### src/rtl/w_writeback.sv
// Writeback stage: 32x32 register file with write-first bypassed reads, registered
// commit echo, last-retired PC and free-running cycle / retired-instruction counters.
module w_writeback #(
   parameter int unsigned CNT_W    = 64,
   parameter logic [31:0] RESET_PC = 32'h0000_0000
) (
   input  logic             clock,
   input  logic             reset,
   input  logic [31:0]      cw_pc,
   input  logic [4:0]       cw_write_sel,
   input  logic [31:0]      cw_result,
   input  logic             cw_is_wb,
   input  logic             cw_valid,
   input  logic [4:0]       rs1_sel,
   input  logic [4:0]       rs2_sel,
   output logic [31:0]      rs1_data,
   output logic [31:0]      rs2_data,
   output logic             wr_en,
   output logic [4:0]       wr_sel,
   output logic [31:0]      wr_data,
   output logic [31:0]      w_last_pc,
   output logic [CNT_W-1:0] cycle_cnt,
   output logic [CNT_W-1:0] instret_cnt
);

   localparam int unsigned XLEN   = 32;
   localparam int unsigned REG_AW = 5;
   localparam int unsigned NREGS  = 32;

   logic [XLEN-1:0]   regs_q [NREGS];
   logic              we_c;

   logic              wr_en_q,   wr_en_d;
   logic [REG_AW-1:0] wr_sel_q,  wr_sel_d;
   logic [XLEN-1:0]   wr_data_q, wr_data_d;
   logic [XLEN-1:0]   last_pc_q, last_pc_d;
   logic [CNT_W-1:0]  cycle_q,   cycle_d;
   logic [CNT_W-1:0]  instret_q, instret_d;

   // A commit needs a real instruction that writes a non-zero destination.
   assign we_c = cw_valid & cw_is_wb & (cw_write_sel != REG_AW'(0));

   function automatic logic [XLEN-1:0] read_port(input logic [REG_AW-1:0] sel);
      logic [XLEN-1:0] data;
      data = regs_q[sel];
      if (sel == REG_AW'(0)) begin
         data = XLEN'(0);
      end else if (we_c && (sel == cw_write_sel)) begin
         data = cw_result;
      end
      return data;
   endfunction

   always_comb begin
      rs1_data = XLEN'(0);
      rs2_data = XLEN'(0);
      rs1_data = read_port(rs1_sel);
      rs2_data = read_port(rs2_sel);
   end

   // Entry 0 is never written, so it stays at its reset value of zero.
   always_ff @(posedge clock or posedge reset) begin
      if (reset) begin
         for (int i = 0; i < int'(NREGS); i++) begin
            regs_q[i] <= XLEN'(0);
         end
      end else if (we_c) begin
         regs_q[cw_write_sel] <= cw_result;
      end
   end

   always_comb begin
      wr_en_d   = we_c;
      wr_sel_d  = cw_write_sel;
      wr_data_d = cw_result;
      last_pc_d = last_pc_q;
      instret_d = instret_q;
      cycle_d   = cycle_q + CNT_W'(1);
      if (cw_valid) begin
         last_pc_d = cw_pc;
         instret_d = instret_q + CNT_W'(1);
      end
   end

   always_ff @(posedge clock or posedge reset) begin
      if (reset) begin
         wr_en_q   <= 1'b0;
         wr_sel_q  <= REG_AW'(0);
         wr_data_q <= XLEN'(0);
         last_pc_q <= RESET_PC;
         cycle_q   <= CNT_W'(0);
         instret_q <= CNT_W'(0);
      end else begin
         wr_en_q   <= wr_en_d;
         wr_sel_q  <= wr_sel_d;
         wr_data_q <= wr_data_d;
         last_pc_q <= last_pc_d;
         cycle_q   <= cycle_d;
         instret_q <= instret_d;
      end
   end

   assign wr_en       = wr_en_q;
   assign wr_sel      = wr_sel_q;
   assign wr_data     = wr_data_q;
   assign w_last_pc   = last_pc_q;
   assign cycle_cnt   = cycle_q;
   assign instret_cnt = instret_q;

endmodule

### config.mk
export PLATFORM = asap7
export DESIGN_NAME = w_writeback
export DESIGN_NICKNAME = d
export VERILOG_FILES = /design/src/rtl/w_writeback.sv
export SDC_FILE = /design/constraint.sdc
export NUM_CORES = 2
export LEC_CHECK = 0
export ABC_AREA = 1
export BUFFER_PORTS_ARGS = -buffer_cell BUFx2_ASAP7_75t_R
export CORE_MARGIN = 2
export CORE_UTILIZATION = 50
export CORNER = WC
export DETAILED_ROUTE_END_ITERATION = 6
export PLACE_DENSITY_LB_ADDON = 0.25
export SETUP_SLACK_MARGIN = 10.0
export SLEW_MARGIN = 10
export SYNTH_ARGS = -nofsm -noshare
export SYNTH_HDL_FRONTEND = slang
export SYNTH_SLANG_ARGS = --single-unit
export TNS_END_PERCENT = 5
### constraint.sdc
# times in ps, capacitances in fF
create_clock -name clock -period 8530 [get_ports clock]
set_clock_uncertainty 15 [all_clocks]
set_input_delay 1706 -clock clock [delete_from_list [all_inputs] [get_ports clock]]
set_output_delay 1706 -clock clock [all_outputs]
set_load 0.5 [all_outputs]
# Word-level counts from Yosys, hierarchy flattened
# Index checks and enable logic that the tools add are counted.
[totals] reg_bits=1222 input_bits=83 output_inout_bits=262 elab_cells=70
[classes] add_sub_neg=2 order_cmp=4 n_eq_ne=2 n_mux=13 n_bitwise=5 n_reduce_logical=6
[op_table] op="1024-bit bitwise mux" count=1
[op_table] op="32-bit binary-select mux with 5-bit select" count=2
[op_table] op="32-bit two-way mux" count=9
[op_table] op="32-bit demux with 5-bit select" count=1
[op_table] op="64-bit by 1-bit adder with 64-bit output, second input constant" count=2
[op_table] op="6-bit greater-or-equal comparator, second input constant" count=3
[op_table] op="5-bit NOT with 6-bit output" count=3
[op_table] op="5-bit == test" count=2
[op_table] op="5-bit logical NOT" count=2
[op_table] op="6-bit by 1-bit less-than comparator with 1-bit output, second input constant" count=1
[op_table] op="5-bit nonzero test" count=1
[op_table] op="1-bit logical AND" count=3
[op_table] op="1-bit bitwise AND" count=2

# Logic depth before layout (Yosys ltp)
[depth] ltp_word=6 mapped_depth=11 ltp_nobuf=9

# Worst setup path before layout
# OpenSTA, ideal clock, no wires.
[synth_timing] path_kind="input-to-output" startpoint="in rs2_sel[0]" endpoint="out rs2_data[2]" arrival_time_ps=2039.4 required_time_ps=6809.0 setup_slack_ps=4769.6 cell_stages=11 n_path_buf=3 path_cell_list="BUFx2 INVx2 BUFx2 BUFx2 NOR2x1 OAI21x1 OAI21x1 AOI21x1 AOI21x1 NAND2x1 AOI21x1"
[synth_via] elab_chain_len=6 elab_cells_between_ends=9 classes_between="eq/ne: 1; mux: 5; bitwise: 1; reduce/logical: 2"
[synth_rtl] item="start, declared" line_no="15" text="input logic [4:0] rs2_sel,"
[synth_rtl] item="5-bit NOT with 6-bit output (implied by the code)" line_no="45" text="data = regs_q[sel];"
[synth_rtl] item="32-bit binary-select mux with 5-bit select" line_no="45"
[synth_rtl] item="32-bit two-way mux (implied by the code) (2 in series)" line_no="45"
[synth_rtl] item="32-bit two-way mux" line_no="48" text="end else if (we_c && (sel == cw_write_sel)) begin"
[synth_rtl] item="32-bit two-way mux *" line_no="46" text="if (sel == REG_AW'(0)) begin"
[synth_rtl] item="end, declared" line_no="17" text="output logic [31:0] rs2_data,"
# Mark *: on every way between the ends. The rest lies on a longest branch, timed or not. The select of a mux whose other input is x is not followed.

# Worst setup path after layout
[layout_timing] startpoint="in rs1_sel[0]" endpoint="out rs1_data[28]"
[layout_via] elab_chain_len=6 elab_cells_between_ends=9 classes_between="eq/ne: 1; mux: 5; bitwise: 1; reduce/logical: 2"
[layout_rtl] item="start, declared" line_no="14" text="input logic [4:0] rs1_sel,"
[layout_rtl] item="5-bit NOT with 6-bit output (implied by the code)" line_no="45"
[layout_rtl] item="32-bit binary-select mux with 5-bit select" line_no="45"
[layout_rtl] item="32-bit two-way mux (implied by the code) (2 in series)" line_no="45"
[layout_rtl] item="32-bit two-way mux" line_no="48"
[layout_rtl] item="32-bit two-way mux *" line_no="46"
[layout_rtl] item="end, declared" line_no="16" text="output logic [31:0] rs1_data,"
# Marks and branches as above.

==> results.ini <==
[outcome]
status = finished, final reports clean

[logic_synthesis]
synth_cells = 8676
ys_types = 31
yosys-top-cells-area = DFFASRHQNx1 38%, NOR2x1 14%, AO21x1 9.9%
ys_ff_latch = 1190
ys_seq_area_share_pct = 38.5
yosysTopAreaCell = DFFASRHQNx1
postSynthAreaPerCell_um2 = 0.135
yosys_warnings = 1
netlist_area_um2 = 1170
netlist.area_leader.share_pct = 38.5

[global_routing]
grt-ovfl-total = 0
grt_max_degree = 80
grtUsageTotal_pct = 14.3
grt_pass1_vias = 75980
grt_first_pass_wirelength_mm = 48.5

[critical_path]
start_kind = primary input
cp.arrival_ps = 2567
critPathKind = primary input to primary output
cpMaxStageDelayCell = BUFx5
crit_path_max_incr_delay_ps = 132
crit_chain = BUFx8, BUFx5, BUFx5, BUFx3, BUFx3, NOR2x1, NOR2x1, OAI21x1, NAND3x1, AOI21x1, AOI21x1, BUFx2
crit_family = buffers and inverters
critical_path_required_ps = 6809
path_buf_inv = 6
crit_path_max_fanout = 60
endpoint_kind = primary output

[hold_path]
hp-class = flop to flop

[clock_tree]
ctsHoldBuffers = 0
clock_sinks = 1190
root_buffer = BUFx16f
htreeDepth = 3
clkTransAtPathRegs_ps = 21
tritoncts = built
cts_buffer_depth = 3
cts_resized = 0
cts_setup_buffers = 0
cts-buffers-inserted = 74
clock_latency_ps = 141

[floorplanning]
core-area_um2 = 2330
design.die.area_um2 = 2750
die_h_um = 52.4
ios = 345
num_rows = 178
die_x_um = 52.4
start_util_pct = 50.4

[sta]
setup_tns_ps = 0
slew_headroom_pct = 1.07
finalHoldViolations = 0
worst_pin_slew_ps = 317
setup_slack_ps = 4242
finalSetupViolations = 0
fin_crit_sh_pct = 50.3
slew_viol_final = 0
fin_crit_ps = 4288
rsz0062_at_grt = no
max_freq_mhz = 233

[routing]
drc = 0
wl_m3_mm = 16.8
drtPass1Iterations = 6
ant_nets = 0
m4_length_mm = 5.18
drt-total-wl_mm = 33.5
drt_iter0_drc = 1885
viasPerCell = 8.52
drt-m2-wl_mm = 10.9
routedWlPerCell_um = 3.28
num_vias = 87078

[power_and_ir_drop]
total_power_uw = 421
p_leak_nw = 11300
irDropWorstVdd_mv = 0.352
cellPowerDensity_nw_per_um2 = 332

[layout]
layout-drive-gt1-share_pct = 13.9
multi_input_area_um2 = 646
areaGrowthSynthToFinish_pct = 8.01
regArea_um2 = 451
nFillCells = 11682
nets = 9800
diodes = 0
post-route-util_pct = 54.5

[placement]
dp_hpwl_mm = 20.4
gp_congestion = 0.588
place.port_buffers = 344
pre_cts_slack_ps = 4289

[run]
max_cap_viol_count = 0

==> layer usage <==
metal | vias up | part of all wire (%) | GRT usage, %
M5 | 8 | 2.1 | 1.96
M7 | - | 0 | 0
M6 | 2 | 0.030 | 0
M1 | 29582 | - | -
M2 | 49543 | 32 | 33.0
M3 | 7406 | 50 | 30.0
M4 | 537 | 15 | 4.53
==> cell usage after synthesis, drive strengths merged <==
master	count
NOR2	1897
AO21	1334
DFFASRHQN	1190
BUF	759
OAI21	758
AOI21	637
AND2	545
NAND2	474
INV	363
AOI211	333
NAND3	140
XOR2	97
AND3	73
OR4	47
OR3	8
XNOR2	6
AND4	4
OA21	3
OR2	3
NOR3	2
OR5	2
TIEHI	1
==> cell type report <==
cell class,count,share of cell area [%]
well taps,446,1.03
clock inverters,27,0.345
repair buffers,535,3.75
multi-input cells,6363,51.0
tie cells,1190,4.11
inverters,363,1.30
clock buffers,107,2.87
flip-flops and latches,1190,35.6
==> stage by stage <==
step | cell area (um^2) | hold slack [ps] | cells
after CTS | 1260 | 75.8 | 10210
after global routing | 1270 | 77.3 | 10221
final | 1270 | 76.1 | 10221
after floorplan | 1230 | 68.9 | 9865
after detailed placement | 1220 | 76.0 | 10076
after global placement | 1220 | 71.4 | 10076
==> cell families (layout without fill, tap and decap cells) <==
kind of cell    count (synthesis)  count (layout)  share of synthesized area, %
xor+xnor                      103             103                          1.41
other cells                     1            1190                       0.00373
compound gates               3065            3065                          28.8
flops                        1190            1190                          38.5
buf+inv                      1122            1032                          6.46
simple gates                 3195            3195                          24.9
==> path summary, 6_finish.rpt <==
check	from	end	cells after the start	slack [ps]
max reg2reg	cycle_cnt[0]	cycle_cnt[51]	8	8000
max	rs1_sel[0]	rs1_data[28]	12	4242
max in group asynchronous	reset	regs_q[536]	6	6209
min in group asynchronous	reset	regs_q[543]	2	1576
min	cycle_cnt[0]	cycle_cnt[0]	0	76
min reg2reg	cycle_cnt[0]	cycle_cnt[0]	0	76
==> report_power, final <==
part / leakage (nW) / internal [mW] / switching, mW
clock network: 862 / 0.0764 / 0.0507
registers: 3180 / 0.147 / 0.0250
logic: 7260 / 0.0526 / 0.0575
total: 11300 / 0.276 / 0.133
==> sequential cells by signal (all words and copies together) (netlist names) <==
| signal | flops |
|---|---|
| wr_en | 1 |
| cycle_cnt | 64 |
| regs_q | 992 |
| instret_cnt | 64 |
| wr_sel | 5 |
| wr_data | 32 |
| w_last_pc | 32 |
==> layout by cell type (no fill, tap or decap), drive strengths merged <==
master	instances
OR3	8
NAND3	140
NOR3	2
OR5	2
TIEHI	1190
NOR2	1897
INV	384
AND2	545
OA21	3
AOI211	333
CKINVDC	6
XOR2	97
AOI21	637
BUF	642
DFFASRHQN	1190
XNOR2	6
AND4	4
AND3	73
AO21	1334
OR2	3
NAND2	474
OAI21	758
OR4	47
Note: power is estimated with default switching activity, not from simulation.
